$ cat src/rtl/fifo_rd_stream_if.sv
// Purpose: FIFO read-side and stream-side signal bundle for fifo_rd_stream.
// Latency: none, wires only.
// Backpressure: carried by i_tready on the stream side; the FIFO side is a strobe with fixed-latency return.
// Modports: slave = adapter view (fifo_rd_stream); master = FIFO + stream sink view.
// Signal prefixes give direction as seen from the adapter.
interface fifo_rd_stream_if #(
    parameter int DATA_WIDTH = 512
);
    logic                  o_fifo_rd;
    logic                  i_empty;
    logic [DATA_WIDTH-1:0] i_fifo_data;
    logic                  i_fifo_rddata_vld;
    logic [DATA_WIDTH-1:0] o_tdata;
    logic                  o_tvalid;
    logic                  i_tready;

    modport slave (
        input  i_empty, i_fifo_data, i_fifo_rddata_vld, i_tready,
        output o_fifo_rd, o_tdata, o_tvalid
    );

    modport master (
        output i_empty, i_fifo_data, i_fifo_rddata_vld, i_tready,
        input  o_fifo_rd, o_tdata, o_tvalid
    );
endinterface

$ cat src/rtl/fifo_rd_stream.sv
// Purpose: turns a fixed-latency FIFO read port into a valid/ready stream via credits + circular skid buffer.
// Latency: read strobe to o_tvalid is RD_LATENCY+1 cycles; one word per cycle sustained when BUF_DEPTH >= RD_LATENCY+2.
// Backpressure: reads stop once inflight+level reaches BUF_DEPTH, so every returned word always has a slot.
// Ports:
//   i_clk, i_rst_n    FIFO read clock, async active-low reset
//   i_enable          gates new read issue only
//   bus (slave)       o_fifo_rd / i_empty / i_fifo_data / i_fifo_rddata_vld, o_tdata / o_tvalid / i_tready
//   o_level           words held in the skid buffer
//   o_inflight        reads issued and not yet returned
//   o_error_unexp     sticky: data-valid with no read outstanding
//   o_error_ovf       sticky: data-valid into a full buffer with no pop that cycle (word dropped)
module fifo_rd_stream #(
    parameter int DATA_WIDTH = 512,
    parameter int RD_LATENCY = 3,
    parameter int BUF_DEPTH  = 8
) (
    input  logic                         i_clk,
    input  logic                         i_rst_n,
    input  logic                         i_enable,
    fifo_rd_stream_if.slave              bus,
    output logic [$clog2(BUF_DEPTH):0]   o_level,
    output logic [$clog2(BUF_DEPTH):0]   o_inflight,
    output logic                         o_error_unexp,
    output logic                         o_error_ovf
);
    // BUF_DEPTH must be a power of two (pointers wrap naturally) and at least 2.
    localparam int             PW      = $clog2(BUF_DEPTH);
    localparam int             CW      = PW + 1;
    localparam logic [CW-1:0]  DEPTH_C = CW'(BUF_DEPTH);

    // Credits cover any return delay, so the logic itself is latency-agnostic;
    // RD_LATENCY only determines the depth needed for full throughput.
    logic w_unused_rd_latency;
    assign w_unused_rd_latency = (RD_LATENCY > 0);

    logic [DATA_WIDTH-1:0] r_buf [BUF_DEPTH];
    logic [PW-1:0]         r_wr_ptr;
    logic [PW-1:0]         r_rd_ptr;
    logic [CW-1:0]         r_level;
    logic [CW-1:0]         r_inflight;
    logic                  r_err_unexp;
    logic                  r_err_ovf;

    logic [CW:0]           w_committed;
    logic                  w_issue;
    logic                  w_vld;
    logic                  w_tvalid;
    logic                  w_pop;
    logic                  w_full;
    logic                  w_wr;
    logic                  w_ovf;

    // Slots already promised: words held plus words still on their way back.
    assign w_committed = {1'b0, r_inflight} + {1'b0, r_level};

    // The FIFO shares this reset, so the strobe is held low while reset is asserted.
    assign w_issue  = i_rst_n & i_enable & ~bus.i_empty & (w_committed < {1'b0, DEPTH_C});

    assign w_vld    = bus.i_fifo_rddata_vld;
    assign w_tvalid = (r_level != '0);
    assign w_pop    = w_tvalid & bus.i_tready;
    assign w_full   = (r_level == DEPTH_C);

    // When full, a same-cycle pop frees the slot at rd_ptr, which equals wr_ptr,
    // so the incoming word may take it; the outgoing word was already presented.
    assign w_wr     = w_vld & (~w_full | w_pop);
    assign w_ovf    = w_vld & w_full & ~w_pop;

    always_ff @(posedge i_clk or negedge i_rst_n) begin
        if (!i_rst_n) begin
            r_wr_ptr    <= '0;
            r_rd_ptr    <= '0;
            r_level     <= '0;
            r_inflight  <= '0;
            r_err_unexp <= 1'b0;
            r_err_ovf   <= 1'b0;
        end else begin
            // Issue and return in the same cycle cancel; never go below zero.
            if (w_issue && !w_vld) begin
                r_inflight <= r_inflight + CW'(1);
            end else if (w_vld && !w_issue && (r_inflight != '0)) begin
                r_inflight <= r_inflight - CW'(1);
            end

            if (w_vld && (r_inflight == '0)) begin
                r_err_unexp <= 1'b1;
            end
            if (w_ovf) begin
                r_err_ovf <= 1'b1;
            end

            if (w_wr) begin
                r_wr_ptr <= r_wr_ptr + PW'(1);
            end
            if (w_pop) begin
                r_rd_ptr <= r_rd_ptr + PW'(1);
            end

            if (w_wr && !w_pop) begin
                r_level <= r_level + CW'(1);
            end else if (w_pop && !w_wr) begin
                r_level <= r_level - CW'(1);
            end
        end
    end

    // Data storage carries no reset; o_tdata is meaningless while o_tvalid=0.
    always_ff @(posedge i_clk) begin
        if (w_wr) begin
            r_buf[r_wr_ptr] <= bus.i_fifo_data;
        end
    end

    assign bus.o_fifo_rd = w_issue;
    assign bus.o_tvalid  = w_tvalid;
    assign bus.o_tdata   = r_buf[r_rd_ptr];
    assign o_level       = r_level;
    assign o_inflight    = r_inflight;
    assign o_error_unexp = r_err_unexp;
    assign o_error_ovf   = r_err_ovf;
endmodule

$ cat src/flat_wrapper.sv
// flat-port wrapper written by rule: the top's interface ports become plain ports
module fifo_rd_stream_flat 
#(
    parameter int DATA_WIDTH = 512,
    parameter int RD_LATENCY = 3,
    parameter int BUF_DEPTH  = 8
)
  (i_clk, i_rst_n, i_enable, o_level, o_inflight, o_error_unexp, o_error_ovf, bus_i_empty, bus_i_fifo_data, bus_i_fifo_rddata_vld, bus_i_tready, bus_o_fifo_rd, bus_o_tdata, bus_o_tvalid);
  fifo_rd_stream_if #(.DATA_WIDTH(DATA_WIDTH)) bus_i ();
  input  logic i_clk;
  input  logic i_rst_n;
  input  logic i_enable;
  output logic [$clog2(BUF_DEPTH):0] o_level;
  output logic [$clog2(BUF_DEPTH):0] o_inflight;
  output logic o_error_unexp;
  output logic o_error_ovf;
  input wire logic [$bits(bus_i.i_empty)-1:0] bus_i_empty;
  input wire logic [$bits(bus_i.i_fifo_data)-1:0] bus_i_fifo_data;
  input wire logic [$bits(bus_i.i_fifo_rddata_vld)-1:0] bus_i_fifo_rddata_vld;
  input wire logic [$bits(bus_i.i_tready)-1:0] bus_i_tready;
  output wire logic [$bits(bus_i.o_fifo_rd)-1:0] bus_o_fifo_rd;
  output wire logic [$bits(bus_i.o_tdata)-1:0] bus_o_tdata;
  output wire logic [$bits(bus_i.o_tvalid)-1:0] bus_o_tvalid;
  assign bus_i.i_empty = bus_i_empty;
  assign bus_i.i_fifo_data = bus_i_fifo_data;
  assign bus_i.i_fifo_rddata_vld = bus_i_fifo_rddata_vld;
  assign bus_i.i_tready = bus_i_tready;
  assign bus_o_fifo_rd = bus_i.o_fifo_rd;
  assign bus_o_tdata = bus_i.o_tdata;
  assign bus_o_tvalid = bus_i.o_tvalid;
  fifo_rd_stream #(.DATA_WIDTH(DATA_WIDTH), .RD_LATENCY(RD_LATENCY), .BUF_DEPTH(BUF_DEPTH)) u_core (.i_clk(i_clk), .i_rst_n(i_rst_n), .i_enable(i_enable), .bus(bus_i), .o_level(o_level), .o_inflight(o_inflight), .o_error_unexp(o_error_unexp), .o_error_ovf(o_error_ovf));
endmodule
$ cat config.mk
export PLATFORM = asap7
export DESIGN_NAME = fifo_rd_stream_flat
export DESIGN_NICKNAME = d
export VERILOG_FILES = /design/src/rtl/fifo_rd_stream_if.sv /design/src/rtl/fifo_rd_stream.sv /design/src/flat_wrapper.sv
export SDC_FILE = /design/constraint.sdc
export NUM_CORES = 2
export LEC_CHECK = 0
export ABC_AREA = 1
export BUFFER_PORTS_ARGS = -buffer_cell BUFx2_ASAP7_75t_R
export CAP_MARGIN = 20
export CORE_MARGIN = 1
export CORE_UTILIZATION = 60
export CORNER = TC
export CTS_CLUSTER_DIAMETER = 30
export DETAILED_ROUTE_END_ITERATION = 8
export GPL_TIMING_DRIVEN = 0
export HOLD_SLACK_MARGIN = 12.0
export PLACE_DENSITY = 0.8
export SYNTH_ARGS = -nofsm -noshare
export SYNTH_HDL_FRONTEND = slang
export SYNTH_SLANG_ARGS = --single-unit
$ cat constraint.sdc
# times in ps, capacitances in fF
create_clock -name i_clk -period 500 [get_ports i_clk]
set_input_delay 50 -clock i_clk [delete_from_list [all_inputs] [get_ports i_clk]]
set_output_delay 50 -clock i_clk [all_outputs]
set_load 2 [all_outputs]
After elaboration in Yosys (flattened, before gate mapping)
Memory sizes are Yosys's and may differ from the RTL's.
Cells that the tools add are included.
{"block": "word_totals", "out_inout_bits": 524, "ram_bits": 4096, "mem_count": 1, "regBits": 16, "input_bits": 518}
{"name": "u_core.r_buf", "words": 8, "word_bits": 512, "rd": 1, "rd_clocked_by_memory_dff": 0, "write_ports": 1, "line": "fifo_rd_stream.sv:36", "source": "logic [DATA_WIDTH-1:0] r_buf [BUF_DEPTH];"}
{"block": "classes", "bitwise_logic": 11, "reduce_logical": 15, "eq_ne": 1, "magnitude_cmp": 1, "n_addsub": 7, "n_mux": 6}
{"op": "2-to-1 mux 4 bit", "n": 4}
{"op": "adder 4 x 1 -> 4 bit, second input constant", "n": 2}
{"op": "nonzero test 4 bit", "n": 2}
{"op": "subtractor 4 x 1 -> 4 bit, second input constant", "n": 2}
{"op": "bitwise AND 1 bit", "n": 7}
{"op": "adder 3 x 1 -> 3 bit, second input constant", "n": 2}
{"op": "logical AND 1 bit", "n": 6}
{"op": "adder 4 x 4 -> 5 bit", "n": 1}
{"op": "less-than comparator 5 x 4 -> 1 bit, second input constant", "n": 1}
{"op": "equality test 4 bit, second input constant", "n": 1}
{"op": "zero test 1 bit", "n": 4}
{"op": "zero test 4 bit", "n": 1}
{"op": "nonzero test 2 bit", "n": 2}
{"op": "NOT 1 bit", "n": 3}
{"op": "2-to-1 mux 1 bit", "n": 2}
{"op": "bitwise OR 1 bit", "n": 1}

Longest topological paths before layout
{"block": "logic_depth", "depth_word": 8, "mapped_depth": 11, "depth_no_buf": 9}

Worst setup path after synthesis
No wires, ideal clock.
{"block": "synth_timing", "path_kind": "reg2reg", "start": "register u_core.r_level[1] (netlist: u_core.o_level[1])", "end": "memory u_core.r_buf[3][451]", "arrival_ps": 340.2, "setup_ps": 20.0, "path_stages_with_launch": 12, "slack_ps": 139.7, "period_less_slack_ps": 360.3, "path_cell_list": "DFFASRHQNx1 -> NAND2x1 -> NOR2x2 -> AO21x1 -> BUFx6f -> NOR2x2 -> NAND2x2 -> NOR2x2 -> BUFx6f -> BUFx4f -> BUFx2 -> AO21x1"}
{"block": "synth_between", "elab_chain_len": 6, "elab_cells_between_ends": 8, "classes_between": "eq/ne: 1; mux: 2; bitwise: 4; reduce/logical: 1"}
{"item": "start, declared", "line": "fifo_rd_stream.sv:39", "source": "logic [CW-1:0] r_level;"}
{"item": "start signal, assigned", "line": "fifo_rd_stream.sv:100", "source": "r_level <= r_level + CW'(1);"}
{"item": "start signal, assigned", "line": "fifo_rd_stream.sv:102", "source": "r_level <= r_level - CW'(1);"}
{"item": "nonzero test 4 bit / equality test 4 bit (equally long branches)", "line": "fifo_rd_stream.sv:60, fifo_rd_stream.sv:62"}
{"item": "bitwise AND 1 bit / NOT 1 bit (equally long branches)", "line": "fifo_rd_stream.sv:61, fifo_rd_stream.sv:66"}
{"item": "bitwise OR 1 bit (*)", "line": "fifo_rd_stream.sv:66", "source": "assign w_wr = w_vld & (~w_full | w_pop);"}
{"item": "bitwise AND 1 bit (*)", "line": "fifo_rd_stream.sv:66"}
{"item": "2-to-1 mux 1 bit (*)", "line": "fifo_rd_stream.sv:109", "source": "if (w_wr) begin"}
{"item": "2-to-1 mux 1 bit (implied by the code) (*)", "line": "fifo_rd_stream.sv:110", "source": "r_buf[r_wr_ptr] <= bus.i_fifo_data;"}
{"item": "end, declared", "line": "fifo_rd_stream.sv:36"}
Every way passes the cells marked *; elsewhere a longest branch is shown, timed or not.

Worst setup path in the final report
{"block": "layout_timing", "start": "register u_core.r_level[1] (netlist: u_core.o_level[1])", "end": "memory u_core.r_buf[4][238]"}
The elaborated chain is that of the path after synthesis.

==> results by stage <==
Outcome:
- The run finished, with violations left.
- The final reports fail on setup timing.

Synthesis:
- The count of mapped cells out of synthesis is roughly 21000.
- Counting flops and latches in the post-synthesis netlist gives ~4100.
- Summed over all instances, the cell type with the most area after synthesis is DFFHQNx1.
- After synthesis, the most frequently instantiated cells are 4159 x AO21x1, 4096 x DFFHQNx1, 3602 x INVx1.
- Dividing the synthesized area by the synthesized cell count gives 0.1248 sq um.
- For this run, the leading register cell type out of synthesis is DFFHQNx1.
- Yosys attributes the largest share of cell area to DFFHQNx1 45%, AO21x1 14%, NOR2x1 12%.
- Counting flops with an async set or reset pin after synthesis yields a share of 0.3891%.
- AO21x1 is the most common cell in the netlist.
- The top cell type's share of synthesized area is between 40% and 50%.
- The number of warnings reported in the yosys synthesis log is 1.
- The post-synthesis sequential area ratio is between 40% and 50%.
- In this run the cell area of the synthesized design comes to approximately 0.0026 sq mm.
- After synthesis, the netlist uses 31 different library cells.

Critical path:
- The cell family with the largest share of critical-path delay is buffers and inverters.
- The required time reported for the critical path endpoint is approximately 620 ps.
- The worst setup path is captured at a flop.
- The critical path arrival is between 600 and 700 ps.
- The cell that appears most often on the critical path is BUFx2.
- For this run, the slowest stage of the critical path takes between 90 and 100 ps.
- STA classifies the critical path startpoint as a flop.
- The worst setup path is of the reg -> reg kind.
- Walking the worst path, the cells encountered are NAND2x1 -> NOR2x2 -> AO21x1 -> BUFx6f -> NOR2x1 -> NAND2x1 -> BUFx2 -> BUFx2 -> BUFx2 -> OA21x2.
- The maximum fanout encountered on the critical timing path is 10.
- The number of buffers and inverters on the critical path is 4.
- The critical-path cell with the highest stage delay is DFFASRHQNx1.

Floorplan:
- For this configuration, the core starts out at a cell density of between 60% and 70%.
- The die outline width is between 60 and 70 um.
- The die covers between 0.004 and 0.005 sq mm.
- The height of the die is 68.44 um.
- Pin placement for this block handled between 1000 and 1500 I/O pins.
- The floorplan has around 250 rows.
- The region available for standard cell placement spans between 0.004 and 0.005 sq mm.

Final layout:
- The growth of design area from synthesis to finish is 18.68%.
- The number of antenna cells inserted is 0.
- The fraction of layout instances using a drive strength above 1 is roughly a third.
- Counting the fill cells in the layout gives approximately 21000.
- The net count of the finished layout is around 26000.

Drt:
- The routed layout has approximately 220k vias.
- The routed length on M3 is roughly 41000 um.
- The highest metal layer carrying signal wires in the routed design is M7.
- In the routed layout, each cell is associated on average with a via count of 8.322.
- The total DRC errors in the routed layout is 0.
- The first-pass detailed-route iteration total is 8.
- Detailed routing placed a total of 17190 um of wire on M4.
- After detailed routing, the average wire length per cell comes to 3.343 um.
- The M2 wire length is 25890 um.
- After detailed routing, the total wire length is 89570 um.
- The iteration-0 DRC count of the detailed router is roughly 6700.
- The post-detailed-route count of antenna-violating nets is 0.

Global route:
- The maximum number of pins on one net before global-route repair is 26.
- Global routing used between 20% and 30% of the available tracks.
- The global route total overflow is 0.
- The first-pass GRT wire length is 123300 um.
- The number of global-route vias before repair came to 192771.

Clock tree:
- Counting along the longest clock path gives a buffer depth of 4.
- The root buffer cell chosen for the clock tree is BUFx16f.
- TritonCTS built the clock tree.
- Clock-pin slew was measured on the worst setup and hold paths at ~16 ps.
- In this run, CTS created clock tree buffers numbering 214.
- The clock sink count is between 4000 and 5000.
- The insertion delay to the later sink of the worst-skew pair is approximately 140 ps.
- The H-tree depth is 4.

Timing:
- Headroom to the max-slew limit came out at between 50 and 60%.
- After layout, the worst path uses 111.0% of the clock period.
- Setup violations remaining at the end of the flow were counted as ~1200.
- Summed over all failing endpoints, the final setup total negative slack is -43045 ps.
- The minimum clock period is roughly 560 ps.
- The measured slew at the worst slew-check pin is about 150 ps.
- For the final database, setup skew stands at between 10 and 15 ps.
- Setup repair after global routing could not meet its margin everywhere.
- The number of failing hold endpoints at the final stage came to 0.
- Across all setup checks in the final design, the least slack found is -55.09 ps.
- Final hold analysis gives a worst-case slack of 34.93 ps.
- The final max-slew violation count is 0.
- The timing-limited maximum frequency is about 1800 MHz.

Pwr:
- The peak supply drop is around 7.3 mV.
- In this run the power density over the cells is 18460 mW/mm^2.
- In this run the static leakage power is 2654 nW.
- The total power of the final layout is slightly below 60 mW.

Placement:
- During placement, the flow inserted port buffers numbering ~1000.
- Once detailed placement completed, the half-perimeter wirelength came to 58810 um.
- At the end of routability-driven placement, the weighted congestion stood at approximately 0.64.

Run:
- Across the run, the number of max-cap violations was 0.

Worst hold path:
- The path category of the worst min-delay check is in -> reg.
==> cell usage in the layout, fill, tap and decap left out, types with 18 or more instances in the layout <==
cell type / instances
BUFx2: 5149
AO21x1: 4152
BUFx16f: 18
BUFx10: 45
OA21x2: 1596
DFFHQNx1: 4096
BUFx3: 587
AO22x1: 55
BUFx24: 214
NAND2x1: 527
INVx3: 21
NOR2x1: 3591
OA22x2: 454
BUFx6f: 132
AOI21x1: 517
AO221x1: 966
BUFx12f: 59
BUFx4f: 152
INVx1: 3600
==> logic make-up (layout without fill, tap and decap cells) <==
group | Yosys count | in the layout | synth area share, %
other | 1 | 16 | 0.001651
AO/OA/AOI/OAI | 7758 | 7758 | 30.31
XOR/XNOR | 10 | 10 | 0.06055
buffers and inverters | 5195 | 10013 | 10.60
AND/OR/NAND/NOR | 4141 | 4141 | 13.70
adder cells (fa/ha/maj) | 3 | 3 | 0.01761
flip-flops | 4112 | 4112 | 45.32
==> sequential cells by signal, summed over array words and instances, names as in the netlist <==
register              count
u_core.o_inflight         4
u_core.o_error_ovf        1
u_core.r_rd_ptr           3
u_core.r_wr_ptr           3
u_core.r_buf           4096
u_core.o_error_unexp      1
u_core.o_level            4
==> metal layers <==
| metal | vias up | GRT usage [%] |
|---|---|---|
| M6 | 19 | 0.1559 |
| M7 | - | 0.1611 |
| M1 | 78154 | - |
| M3 | 23857 | 43.31 |
| M4 | 3054 | 9.542 |
| M2 | 117737 | 46.71 |
| M5 | 134 | 7.021 |
==> final timing paths <==
check	start	to	slack, ps	cells after the start
max	u_core.o_level[1]$_DFFE_PN0P_	u_core.r_buf[4][238]$_DFFE_PP_	-55	10
min	bus_i_fifo_data[170]	u_core.r_buf[3][170]$_DFFE_PP_	35	7
max reg2reg	u_core.o_level[1]$_DFFE_PN0P_	u_core.r_buf[4][238]$_DFFE_PP_	-55	10
min reg2reg	u_core.o_error_unexp$_DFFE_PN0P_	u_core.o_error_unexp$_DFFE_PN0P_	56	1
max in group asynchronous	i_rst_n	u_core.r_wr_ptr[0]$_DFFE_PN0P_	407	9
min in group asynchronous	i_rst_n	u_core.o_inflight[2]$_DFFE_PN0P_	55	9
==> timing repair <==
item	4_1_cts	5_1_grt
hold buffers	3304	0
setup buffers	10	40
endpoints found under the hold margin	4128	0
endpoints found under the setup margin	1230	1235
pin swaps	2	55
resized for setup	553	404
cloned	8	22
==> worst reg2reg max path, stage by stage, from the launching register on <==
cell and delay (ps):
DFFASRHQNx1 91, NAND2x1 29, NOR2x2 23, AO21x1 25, BUFx6f 25, NOR2x1 19
NAND2x1 65, BUFx2 81, BUFx2 73, BUFx2 67, OA21x2 37
==> final cells by class <==
class	instances	area (sq um)	share of cell area [%]
multi-input cells	11912	1168	37.15
inverters	3604	157.9	5.022
repair inverters	1	0.08748	0.002783
tie cells	16	0.6998	0.02226
plain buffers	1589	142.4	4.529
well taps	737	21.49	0.6837
flip-flops and latches	4112	1200	38.19
repair buffers	4424	331.0	10.53
clock inverters	37	5.861	0.1865
clock buffers	358	115.9	3.686
==> through the flow <==
step | worst slack, ps | utilization (%) | std cells | cell area [sq um]
6_report | -55.09 | 71.60 | 26790 | 3144
5_1_grt | -68.85 | 71.60 | 26790 | 3144
4_1_cts | -72.55 | 71.13 | 26730 | 3123
3_5_place_dp | -67.05 | 62.57 | 23013 | 2747
3_3_place_gp | -69.47 | 62.57 | 23013 | 2747
2_1_floorplan | 139.7 | - | 21235 | 2649
==> power by group <==
group / switching (mW) / total, mW / leakage, nW / internal (mW)
clock: 3.60 / 8.75 / 190 / 5.15
combinational: 14.9 / 28.4 / 1520 / 13.4
sequential: 2.47 / 20.9 / 940 / 18.5
total: 21.0 / 58.0 / 2650 / 37.0
No activity file was read; power rests on OpenSTA's default activity.
